==> src/rtl/serial_pattern_tx.sv <==
// Serial pattern transmitter: sends a latched WIDTH-bit pattern MSB first on w,
// Repeat+1 times with GAP idle cycles between frames, and reports progress flags.
module serial_pattern_tx #(
    parameter int unsigned WIDTH = 4,
    parameter int unsigned CNT_W = 4,
    parameter int unsigned GAP   = 2
) (
    input  logic             Clock,
    input  logic             Reset,
    input  logic             Start,
    input  logic [WIDTH-1:0] Pattern,
    input  logic [CNT_W-1:0] Repeat,
    input  logic             Abort,
    output logic             w,
    output logic             Valid,
    output logic             FrameEnd,
    output logic             Busy,
    output logic             Done
);

    localparam int unsigned BIT_W = $clog2(WIDTH);
    localparam int unsigned GAP_W = (GAP > 1) ? $clog2(GAP) : 1;

    typedef enum logic [1:0] {
        S_IDLE,
        S_SEND,
        S_GAP,
        S_DONE
    } state_t;

    state_t             state_q, state_d;
    logic [WIDTH-1:0]   shift_q, shift_d;
    logic [WIDTH-1:0]   latch_q, latch_d;
    logic [BIT_W-1:0]   bit_q, bit_d;
    logic [GAP_W-1:0]   gap_q, gap_d;
    logic [CNT_W-1:0]   rep_q, rep_d;
    logic               valid_q, valid_d;
    logic               fe_q, fe_d;
    logic               busy_q, busy_d;
    logic               done_q, done_d;

    // The shift register MSB is the w flop itself; it is zeroed whenever no bit is on the line.
    assign w        = shift_q[WIDTH-1];
    assign Valid    = valid_q;
    assign FrameEnd = fe_q;
    assign Busy     = busy_q;
    assign Done     = done_q;

    always_ff @(posedge Clock) begin
        if (Reset) begin
            state_q <= S_IDLE;
            shift_q <= '0;
            latch_q <= '0;
            bit_q   <= '0;
            gap_q   <= '0;
            rep_q   <= '0;
            valid_q <= 1'b0;
            fe_q    <= 1'b0;
            busy_q  <= 1'b0;
            done_q  <= 1'b0;
        end else begin
            state_q <= state_d;
            shift_q <= shift_d;
            latch_q <= latch_d;
            bit_q   <= bit_d;
            gap_q   <= gap_d;
            rep_q   <= rep_d;
            valid_q <= valid_d;
            fe_q    <= fe_d;
            busy_q  <= busy_d;
            done_q  <= done_d;
        end
    end

    // Next state and the values every output flop takes in the following cycle.
    always_comb begin
        state_d = state_q;
        shift_d = '0;
        latch_d = latch_q;
        bit_d   = bit_q;
        gap_d   = gap_q;
        rep_d   = rep_q;
        valid_d = 1'b0;
        fe_d    = 1'b0;
        busy_d  = 1'b0;
        done_d  = 1'b0;

        case (state_q)
            S_IDLE: begin
                if (Start) begin
                    state_d = S_SEND;
                    shift_d = Pattern;
                    latch_d = Pattern;
                    rep_d   = Repeat;
                    bit_d   = BIT_W'(WIDTH - 1);
                    valid_d = 1'b1;
                    busy_d  = 1'b1;
                end
            end
            S_SEND: begin
                if (Abort) begin
                    state_d = S_IDLE;
                    bit_d   = '0;
                    gap_d   = '0;
                    rep_d   = '0;
                end else if (bit_q != '0) begin
                    shift_d = {shift_q[WIDTH-2:0], 1'b0};
                    bit_d   = bit_q - BIT_W'(1);
                    fe_d    = (bit_q == BIT_W'(1));
                    valid_d = 1'b1;
                    busy_d  = 1'b1;
                end else if (rep_q != '0) begin
                    rep_d = rep_q - CNT_W'(1);
                    if (GAP > 0) begin
                        state_d = S_GAP;
                        gap_d   = GAP_W'(GAP - 1);
                        busy_d  = 1'b1;
                    end else begin
                        shift_d = latch_q;
                        bit_d   = BIT_W'(WIDTH - 1);
                        valid_d = 1'b1;
                        busy_d  = 1'b1;
                    end
                end else begin
                    state_d = S_DONE;
                    done_d  = 1'b1;
                end
            end
            S_GAP: begin
                if (Abort) begin
                    state_d = S_IDLE;
                    bit_d   = '0;
                    gap_d   = '0;
                    rep_d   = '0;
                end else if (gap_q != '0) begin
                    gap_d  = gap_q - GAP_W'(1);
                    busy_d = 1'b1;
                end else begin
                    state_d = S_SEND;
                    shift_d = latch_q;
                    bit_d   = BIT_W'(WIDTH - 1);
                    valid_d = 1'b1;
                    busy_d  = 1'b1;
                end
            end
            S_DONE: begin
                state_d = S_IDLE;
            end
            default: begin
                state_d = S_IDLE;
            end
        endcase
    end

endmodule

==> config.mk <==
export PLATFORM = ihp-sg13g2
export DESIGN_NAME = serial_pattern_tx
export DESIGN_NICKNAME = d
export VERILOG_FILES = /design/src/rtl/serial_pattern_tx.sv
export SDC_FILE = /design/constraint.sdc
export NUM_CORES = 1
export LEC_CHECK = 0
export ABC_CLOCK_PERIOD_IN_PS = 1000
export BUFFER_PORTS_ARGS = -buffer_cell sg13g2_buf_2
export CELL_PAD_IN_SITES_DETAIL_PLACEMENT = 2
export CELL_PAD_IN_SITES_GLOBAL_PLACEMENT = 2
export CORE_MARGIN = 25
export CORE_UTILIZATION = 37
export CTS_CLUSTER_DIAMETER = 30
export DETAILED_ROUTE_END_ITERATION = 6
export HOLD_SLACK_MARGIN = 0.12
export PLACE_DENSITY_LB_ADDON = 0.1
export SYNTH_ARGS = -nofsm -noshare
export SYNTH_HDL_FRONTEND = slang
export SYNTH_SLANG_ARGS = --single-unit
==> constraint.sdc <==
create_clock -name Clock -period 1 [get_ports Clock]
set_input_delay 0.2 -clock Clock [delete_from_list [all_inputs] [get_ports Clock]]
set_output_delay 0.2 -clock Clock [all_outputs]
set_load 0.05 [all_outputs]
# Yosys cells after proc, flatten, opt, wreduce, memory -nomap -nowiden

Index checks and enable logic that the tools add are counted.

Bits in registers: 21
Input port bits: 12
Output and inout bits: 5
Logic and storage cells: 80

Add/sub/neg operators: 3
Equal/unequal tests: 10
Mux-type cells: 43
Bitwise logic cells: 2
Reductions and logical operators: 12

Operators by type and width:

| cell                                                 | count |
|---|---|
| 2-to-1 mux 4 bit                                     | 10 |
| case mux 4 bit (3 select lines)                      | 2 |
| 2-to-1 mux 2 bit                                     | 10 |
| 2-to-1 mux 1 bit                                     | 16 |
| != test 3 bit (second input constant)                | 4 |
| case mux 2 bit (4 select lines)                      | 1 |
| OR reduction 4 bit                                   | 2 |
| case mux 1 bit (3 select lines)                      | 2 |
| case mux 2 bit (3 select lines)                      | 1 |
| AND reduction 3 bit                                  | 2 |
| AND reduction 5 bit                                  | 1 |
| equality test 2 x 1 -> 1 bit (second input constant) | 2 |
| equality test 2 bit (second input constant)          | 2 |
| != test 2 bit (second input constant)                | 2 |
| AND reduction 4 bit                                  | 1 |
| nonzero test 2 bit                                   | 2 |
| nonzero test 4 bit                                   | 1 |
| subtractor 4 x 1 -> 4 bit (second input constant)    | 1 |
| nonzero test 3 bit                                   | 1 |
| logical NOT 2 bit                                    | 1 |
| NOT 1 bit                                            | 2 |
| case mux 1 bit (2 select lines)                      | 1 |
| AND reduction 2 bit                                  | 1 |
| subtractor 2 x 1 -> 2 bit (second input constant)    | 1 |
| subtractor 1 bit (second input constant)             | 1 |

# Logic depth before layout (Yosys ltp)

Gate-level depths: netlist (run 1).

Word-level depth: 5
Depth in mapped cells: 6
Gate-level depth less buffers: 4

# Worst setup path before layout (run 1)

No wires, ideal clock.

Path type: register to register
Start point: reg state_q[1]
End point: reg bit_q[0]
Library setup time: 0.118 ns
Arrival: 0.742 ns
Data required time: 0.882 ns
Setup slack: 0.140 ns
Cell stages (with the launch flop): 6
Buffers on the path: 1
Period minus slack after synthesis: 0.860 ns
Cell sequence: dfrbpq_1 buf_4 nor2b_2 a22oi_1 o21ai_1 and3_1

Word-level cells in the longest chain between the ends: 3
Elaborated cells on any way between the ends: 9
Those cells by class: eq/ne (5); mux (1); reduce/logical (3)

RTL lines:

| item                                                   | RTL line | RTL |
|---|---|---|
| from (decl)                                            | 31       | `state_t state_q, state_d;` |
| from (signal assigned)                                 | 62       | `state_q <= state_d;` |
| equality test 2 x 1 -> 1 bit (tied with other cells)   | 88       | `case (state_q)` |
| != test 3 bit (no source line) (tied with other cells) | n/a      |  |
| AND reduction 4 bit (no source line)                   | n/a      |  |
| to (signal assigned)                                   | 65       | `bit_q <= bit_d;` |
| to (decl)                                              | 34       | `logic [BIT_W-1:0] bit_q, bit_d;` |

Several ways; a longest one is shown, not always the timed one.
A chain may end at the register's enable or synchronous reset.

# Worst setup path after layout (run 1)

Start point: reg bit_q[0]
End point: reg rep_q[0]

Word-level cells in the longest chain between the ends: 3

RTL lines:

| item                                 | RTL line | RTL |
|---|---|---|
| nonzero test 2 bit                   | 106      | `end else if (bit_q != '0) begin` |
| != test 3 bit (no source line)       | n/a      |  |
| AND reduction 5 bit (no source line) | n/a      |  |
| to (signal assigned)                 | 67       | `rep_q <= rep_d;` |
| to (decl)                            | 36       | `logic [CNT_W-1:0] rep_q, rep_d;` |

Every way passes these cells.

==> results.py, run 1 <==
metrics = {
    "status": {
        "status": "complete, but fails checks",
        "violations": "negative setup slack",
    },
    "synthesis": {
        "netlist_instances": 123,
        "netlist_area_sq_mm": 0.00202,
        "synth_top_cell_area_share_pct": 51.0,
        "yosysTopAreaCell": "dfrbpq_1",
        "yosysWarnings": 1,
        "synth-seq-cells": 21,
        "synth.distinct_cells": 31,
        "synth_area_leaders": "dfrbpq_1 51%, a21oi_1 7.6%, nand2_1 5.8%",
        "ys_seq_area_share_pct": 51.0,
        "avgSynthCellArea_sq_um": 16.4,
        "ys.flop_type": "dfrbpq_1",
    },
    "job": {
        "cap_violations": 0,
    },
    "sta": {
        "setup_tns_ps": -17.1,
        "hold_viol_final": 0,
        "skew_ps": 6.97,
        "rsz0062_at_grt": "true",
        "period_share_pct": 101,
        "max_freq_ghz": 0.987,
        "finalSetupViolCount": 2,
        "slew_headroom_pct": 90.2,
        "slew_viol_final": 0,
        "hold_ws_ps": 194,
        "setup_ws_ps": -13.0,
        "post-route-min-period_ps": 1010,
        "drv_fanout": 0,
        "tightest_slew_ps": 246,
    },
    "setup_path": {
        "critical_path_class": "reg2reg",
        "arrival_ps": 1080,
        "cp_data_required_time_ps": 1070,
        "crit_path_end_kind": "register",
        "cp_max_fo": 4,
        "cp-start-kind": "register",
    },
    "power": {
        "sw_frac_of_total_pct": 21.2,
        "cellPowerDensity_mw_per_mm2": 755,
        "seq_power_share_pct": 64.6,
        "p_leak_nw": 172,
        "power_frac_comb_pct": 14.8,
        "pwr-share-clk_pct": 20.6,
        "power.total_mw": 1.92,
        "p_int_mw": 1.51,
        "p_sw_mw": 0.406,
        "ir_worst_vdd_uv": 4230,
    },
    "clocking": {
        "cts_tree": "built",
        "cts.sink_count": 21,
        "clk_pin_slew_worst_paths_ps": 50,
        "cts_buffer_depth": 2,
        "cts_hold_buf": 0,
        "clock_latency_ps": 190,
        "root_buffer": "buf_4",
        "htree_levels": 2,
        "numCtsBuffers": 5,
    },
    "die": {
        "initial_core_util_pct": 38.5,
        "core_area_sq_mm": 0.00524,
        "dieArea_sq_mm": 0.0153,
        "rows": 19,
        "die_w_um": 124,
        "io_pins": 17,
        "num_tap_cells": 0,
        "chipHeight_um": 124,
    },
    "route": {
        "highest_layer": "Metal4",
        "metal4_length_um": 74,
        "drt_wl_total_mm": 4.96,
        "drtPass1Iterations": 4,
        "wl_metal3_mm": 2.03,
        "drt-vias-per-instance": 5.82,
        "wl_metal2_mm": 2.85,
        "vias": 1077,
        "avgRoutedWirePerCell_um": 26.8,
        "drt_iter0_drc": 59,
        "detail-route-antenna-nets": 0,
        "drc": 0,
    },
    "cells_and_area": {
        "layout_common_cells": "21 x tiehi, 19 x dfrbpq_1, 19 x buf_2, 19 x buf_1, 17 x a21oi_1",
        "register_area_sq_mm": 0.00103,
        "antenna_cells": 0,
        "final_nets": 196,
        "layout_commonest_cell": "tiehi",
        "n_fill_cell": 358,
        "drive_above_1_share_pct": 18.4,
        "multi_input_area_sq_um": 934,
        "area_delta_synth_final_pct": 25.8,
    },
    "global_routing": {
        "grt_max_degree": 9,
        "grt_pass1_wl_mm": 7.34,
        "overflow": 0,
        "antenna_found_initial": 0,
        "grt.total_usage_pct": 4.18,
        "grt_pass1_vias": 1146,
    },
    "placement": {
        "place_hpwl_mm": 3.57,
        "port_buffers": 16,
        "place.gp.congestion": 0.458,
    },
    "worst_hold_path": {
        "hp-class": "in2reg",
    },
}
## through the flow
step	cells	cell area, sq um	util [%]	setup WS (ps)
final	185	2540	48.5	-13.0
after floorplan	143	2160	-	140
after global routing	185	2540	48.5	-79.2
after CTS	181	2490	47.5	8.93
after global placement	173	2400	45.8	63.7
after detailed placement	173	2400	45.8	-3.92
## registers in the layout (all words and copies together) (netlist names)
name      count
FrameEnd      1
latch_q       4
shift_q       4
Busy          1
gap_q         1
Valid         1
state_q       2
Done          1
rep_q         4
bit_q         2
## final timing paths
path,from,endpoint,slack [ps],cells after the start
max,bit_q[0]$_SDFFE_PP0P_,rep_q[0]$_SDFFE_PP0P_,-10,5
min reg2reg,shift_q[1]$_SDFF_PP0_,shift_q[2]$_SDFF_PP0_,290,2
max reg2reg,bit_q[0]$_SDFFE_PP0P_,rep_q[0]$_SDFFE_PP0P_,-10,5
min,Pattern[1],latch_q[1]$_SDFFE_PP0P_,190,3
## metal layers
| layer | global-route usage (%) | vias to the layer above |
|---|---|---|
| Metal5 | 0 | - |
| Metal4 | 0 | 0 |
| Metal3 | 6.36 | 14 |
| Metal2 | 10.9 | 503 |
| Metal1 | - | 560 |
## synthesized netlist by cell type (2+ instances only)
master / instances
and4_1: 2
nand2b_1: 4
nor3_1: 5
nand3_1: 3
nor4_2: 2
a21oi_1: 17
o21ai_1: 9
nand3b_1: 2
or2_1: 3
nand2_1: 16
inv_1: 4
a22oi_1: 7
nor2_1: 7
dfrbpq_1: 21
xnor2_1: 2
buf_4: 2
nor4_1: 2
nor2b_1: 2
## power by group through the flow
stage                     registers, mW  clock network, mW  logic, mW
final                              1.24              0.395      0.283
after global routing               1.24              0.450      0.316
after CTS                          1.24              0.413      0.262
after detailed placement           1.25                  0      0.258
after global placement             1.25                  0      0.248
after floorplan                    1.26                  0      0.158
## worst max-delay path: stages (launching register included)
cell,delay [ps]
dfrbpq_1,210
or2_1,140
o21ai_1,210
buf_1,150
a21oi_1,90
nor3_2,90
## layout make-up
cell class / instances / share of cell area, %
clock buffers: 5 / 2.86
tie cells: 21 / 6.00
multi-input cells: 93 / 36.8
inverters: 4 / 0.857
flip-flops and latches: 21 / 40.6
clock inverters: 3 / 0.643
repair buffers: 38 / 12.2
## kinds of logic (layout without fill, tap and decap cells)
group	count (synthesis)	in the layout	share of synthesized area (%)
AOI/OAI and AO/OA	36	36	17.5
xor gates and xnor gates	3	3	2.16
buffers and inverters	8	50	3.32
DFF	21	21	51.0
other	1	21	0.359
and+or+nand+nor	54	54	25.7
## what timing repair did
item | CTS | global route
pin swaps | 0 | 4
endpoints found under the setup margin | 2 | 14
endpoints found under the hold margin | 0 | 0
setup buffers | 0 | 4
gates resized for setup | 1 | 4
(Power assumes the default switching activity.)
==> run 2: changes to the inputs <==
Settings changed: ABC_CLOCK_PERIOD_IN_PS 1000 to 1200, CORE_UTILIZATION 37 to 40.
Clock period 1 ns to 1.2 ns, I/O delays scaled along.
==> results.py, run 2 (synthesized netlist as in run 1, its figures left out) <==
metrics = {
    "setup_path": {
        "crit-reg2reg-launch": "state_q[1]$_SDFFE_PP0P_",
        "arrival_ps": 1120,
        "cp-start-kind": "register",
        "critical_path_class": "reg2reg",
        "setup.worst_path.start": "state_q[1]$_SDFFE_PP0P_",
        "crit_path_end_kind": "register",
        "cp_data_required_time_ps": 1260,
        "cp_max_fo": 7,
    },
    "die": {
        "num_tap_cells": 0,
        "rows": 18,
        "chipHeight_um": 121,
        "die_w_um": 121,
        "io_pins": 17,
        "dieArea_sq_mm": 0.0147,
        "core_area_sq_mm": 0.00480,
        "initial_core_util_pct": 42.1,
    },
    "clocking": {
        "clock_latency_ps": 190,
        "cts_resized": 0,
        "cts_buffer_depth": 2,
        "cts.sink_count": 21,
        "htree_levels": 2,
        "cts_hold_buf": 0,
        "clk_pin_slew_worst_paths_ps": 50,
        "postCtsSetupBuffers": 0,
        "root_buffer": "buf_4",
        "numCtsBuffers": 5,
        "cts_tree": "built",
    },
    "sta": {
        "drv_fanout": 0,
        "setup_ws_ps": 137,
        "tightest_slew_ps": 257,
        "setup_tns_ps": 0,
        "rsz0062_at_grt": "false",
        "max_freq_ghz": 0.941,
        "hold_viol_final": 0,
        "skew_ps": 5.42,
        "period_share_pct": 88.5,
        "post-route-min-period_ps": 1060,
        "finalSetupViolCount": 0,
        "hold_ws_ps": 237,
        "slew_headroom_pct": 89.8,
        "slew_viol_final": 0,
    },
    "placement": {
        "dp_cells": 160,
        "port_buffers": 16,
        "pre_cts_ws_ps": 79.2,
        "place_area_sq_mm": 0.00230,
        "place.gp.congestion": 0.502,
        "place_hpwl_mm": 3.32,
    },
    "route": {
        "drc": 0,
        "drt-vias-per-instance": 5.98,
        "drtPass1Iterations": 4,
        "drt_wl_total_mm": 4.16,
        "vias": 1004,
        "drt_iter0_drc": 74,
        "wl_metal2_mm": 2.36,
        "detail-route-antenna-nets": 0,
        "wl_metal3_mm": 1.74,
        "avgRoutedWirePerCell_um": 24.8,
        "metal4_length_um": 54,
    },
    "power": {
        "cellPowerDensity_mw_per_mm2": 650,
        "ir_worst_vdd_uv": 6360,
        "power.total_mw": 1.56,
        "p_leak_nw": 154,
    },
    "global_routing": {
        "grt_max_degree": 9,
        "grt_pass1_vias": 1078,
        "grt_pass1_wl_mm": 6.67,
        "antenna_found_initial": 0,
        "overflow": 0,
        "grt.total_usage_pct": 4.18,
    },
    "cells_and_area": {
        "utilization_pct": 49.8,
        "area_delta_synth_final_pct": 18.5,
        "finalNonFillerCells": 168,
        "drive_above_1_share_pct": 16.7,
        "reg_top3": "latch_q (4), rep_q (4), shift_q (4)",
        "antenna_cells": 0,
        "fin_area_sq_mm": 0.00239,
        "layout_common_cells": "21 x dfrbpq_1, 21 x tiehi, 18 x buf_2",
        "final_nets": 179,
    },
    "status": {
        "status": "finished clean",
    },
    "worst_hold_path": {
        "hp-start": "Abort",
        "hp-class": "in2reg",
    },
    "job": {
        "cap_violations": 0,
    },
}
run 2: layout make-up:
class                      count  area, sq um
fill                         317         2410
sequential                    21         1030
multi-input combinational     93          916
timing repair buffer          21          185
tie                           21          152
clock buffer                   5         72.6
inverter                       4         21.8
clock inverter                 3         16.3
run 2: power by group:
group	internal [mW]	total [mW]	switching, mW
sequential	1.00	1.03	0.0280
combinational	0.0791	0.200	0.121
clock	0.161	0.324	0.163
run 2: final timing paths:
| kind | to | slack [ps] | cells after the start |
|---|---|---|---|
| min reg2reg | shift_q[1]$_SDFF_PP0_ | 280 | 2 |
| min | state_q[1]$_SDFFE_PP0P_ | 240 | 2 |
| max | rep_q[0]$_SDFFE_PP0P_ | 140 | 5 |
| max reg2reg | rep_q[0]$_SDFFE_PP0P_ | 140 | 5 |
run 2: worst max-delay path, cell delays in order (launching register included):
cell	delay, ps
dfrbpq_1	260
buf_2	160
xnor2_1	220
nand2_1	110
and4_1	110
nor3_1	70
run 2: layer usage:
layer	up-vias	part of all wire, %	GRT usage (%)
Metal1	522	-	-
Metal2	474	57	10.7
Metal3	8	42	6.51
Metal4	0	1.3	0
Metal5	-	0	0
==> run 3: changes to the inputs <==
Settings changed: ABC_CLOCK_PERIOD_IN_PS 1200 to 900, CORE_UTILIZATION 40 to 34.
Clock period 1.2 ns to 0.9 ns, I/O delays scaled along.
==> results.py, run 3 (synthesized netlist as in run 1, its figures left out) <==
metrics = {
    "status": {
        "status": "complete, but fails checks",
        "violations": "negative setup slack",
    },
    "placement": {
        "pre_cts_ws_ps": -138,
        "place_hpwl_mm": 3.84,
        "port_buffers": 16,
        "place.gp.congestion": 0.474,
        "dp_cells": 187,
    },
    "power": {
        "p_leak_nw": 190,
        "sw_frac_of_total_pct": 21.6,
        "pwr-share-clk_pct": 19.9,
        "cellPowerDensity_mw_per_mm2": 773,
        "seq_power_share_pct": 61.7,
        "ir_worst_vdd_uv": 4790,
        "p_sw_mw": 0.478,
        "power_frac_comb_pct": 18.4,
        "p_int_mw": 1.74,
        "power.total_mw": 2.22,
    },
    "cells_and_area": {
        "n_fill_cell": 394,
        "reg_top3": "latch_q (4), rep_q (4), shift_q (4)",
        "finalNonFillerCells": 210,
        "drive_above_1_share_pct": 31.4,
        "antenna_cells": 0,
        "final_nets": 221,
        "register_area_sq_mm": 0.00104,
        "layout_common_cells": "30 x buf_2, 30 x buf_1, 21 x tiehi",
        "area_delta_synth_final_pct": 42.0,
        "multi_input_area_sq_mm": 0.00101,
        "utilization_pct": 49.7,
    },
    "sta": {
        "tightest_slew_ps": 202,
        "hold_viol_final": 0,
        "finalSetupViolCount": 8,
        "skew_ps": 4.25,
        "drv_fanout": 0,
        "setup_ws_ps": -77.0,
        "rsz0062_at_grt": "true",
        "slew_viol_final": 0,
        "period_share_pct": 109,
        "slew_headroom_pct": 91.9,
        "max_freq_ghz": 1.02,
        "post-route-min-period_ps": 977,
    },
    "clocking": {
        "clock_latency_ps": 190,
        "cts_tree": "built",
        "cts.sink_count": 21,
        "cts_buffer_depth": 2,
        "clk_pin_slew_worst_paths_ps": 50,
        "root_buffer": "buf_4",
        "htree_levels": 2,
        "numCtsBuffers": 5,
    },
    "setup_path": {
        "cp_max_fo": 5,
        "arrival_ps": 1030,
        "cp-start-kind": "register",
        "crit_path_end_kind": "register",
        "cp_data_required_time_ps": 950,
        "critical_path_class": "reg2reg",
    },
    "route": {
        "avgRoutedWirePerCell_um": 25.0,
        "vias": 1144,
        "drtPass1Iterations": 3,
        "detail-route-antenna-nets": 0,
        "drt-vias-per-instance": 5.45,
        "drt_iter0_drc": 83,
        "drt_wl_total_mm": 5.25,
        "drc": 0,
    },
    "die": {
        "chipHeight_um": 127,
        "initial_core_util_pct": 35.0,
        "num_tap_cells": 0,
        "dieArea_sq_mm": 0.0161,
        "rows": 20,
        "io_pins": 17,
        "die_w_um": 127,
        "core_area_sq_mm": 0.00577,
    },
    "global_routing": {
        "gr-max-usage-layer": "Metal2",
        "grt.total_usage_pct": 4.43,
        "overflow": 0,
        "grt_pass1_vias": 1207,
        "grt_pass1_wl_mm": 7.78,
        "grt_max_degree": 9,
        "metal4_usage_pct": 0.0877,
        "metal2_usage_pct": 11.8,
        "metal3_usage_pct": 6.52,
        "antenna_found_initial": 0,
    },
    "worst_hold_path": {
        "hp-class": "in2reg",
    },
    "job": {
        "cap_violations": 0,
    },
}
[run 3: path summary, 6_finish.rpt]
| check | start | to | slack (ps) | cells after the start |
|---|---|---|---|---|
| min | Pattern[1] | latch_q[1]$_SDFFE_PP0P_ | 170 | 3 |
| max reg2reg | state_q[0]$_SDFFE_PP0P_ | rep_q[2]$_SDFFE_PP0P_ | -80 | 5 |
| max | state_q[0]$_SDFFE_PP0P_ | rep_q[2]$_SDFFE_PP0P_ | -80 | 5 |
| min reg2reg | shift_q[1]$_SDFF_PP0_ | shift_q[2]$_SDFF_PP0_ | 290 | 2 |
[run 3: layout make-up]
| cell class | instances | share of cell area, % |
|---|---|---|
| clock inverters | 3 | 0.569 |
| tie cells | 21 | 5.31 |
| clock buffers | 5 | 2.53 |
| inverters | 4 | 0.759 |
| multi-input cells | 93 | 35.1 |
| repair buffers | 63 | 19.5 |
| flip-flops and latches | 21 | 36.2 |
[run 3: worst max-delay path, stage by stage (launching register included)]
cell	delay, ps
dfrbpq_2	210
buf_2	90
nand2b_2	120
a21oi_2	130
nand3_1	140
o21ai_1	150
[run 3: what timing repair did]
item / 4_1_cts / 5_1_grt
gates resized for setup: 12 / 18
hold buffers: 0 / 0
setup endpoints to repair: 16 / 18
setup buffers: 9 / 8
cloned: 0 / 0
pin swaps: 15 / 13
[run 3: metal layers]
layer,vias to the layer above,wire length (um)
Metal1,606,-
Metal2,530,3130
Metal3,8,2090
Metal4,0,23
Metal5,-,0
[run 3: power groups by stage]
stage | Sequential [mW] | Clock, mW | Combinational, mW
final | 1.37 | 0.441 | 0.408
after global routing | 1.37 | 0.499 | 0.451
after CTS | 1.37 | 0.459 | 0.362
after detailed placement | 1.38 | 0 | 0.337
after global placement | 1.38 | 0 | 0.327
after floorplan | 1.40 | 0 | 0.175
[run 3: stage by stage]
stage	TNS, ps	hold slack [ps]	cell area (sq um)
final	-240	167	2870
after global routing	-1230	164	2870
after CTS	-119	163	2750
after detailed placement	-671	278	2550
after global placement	-267	273	2550
after floorplan	0	239	2160
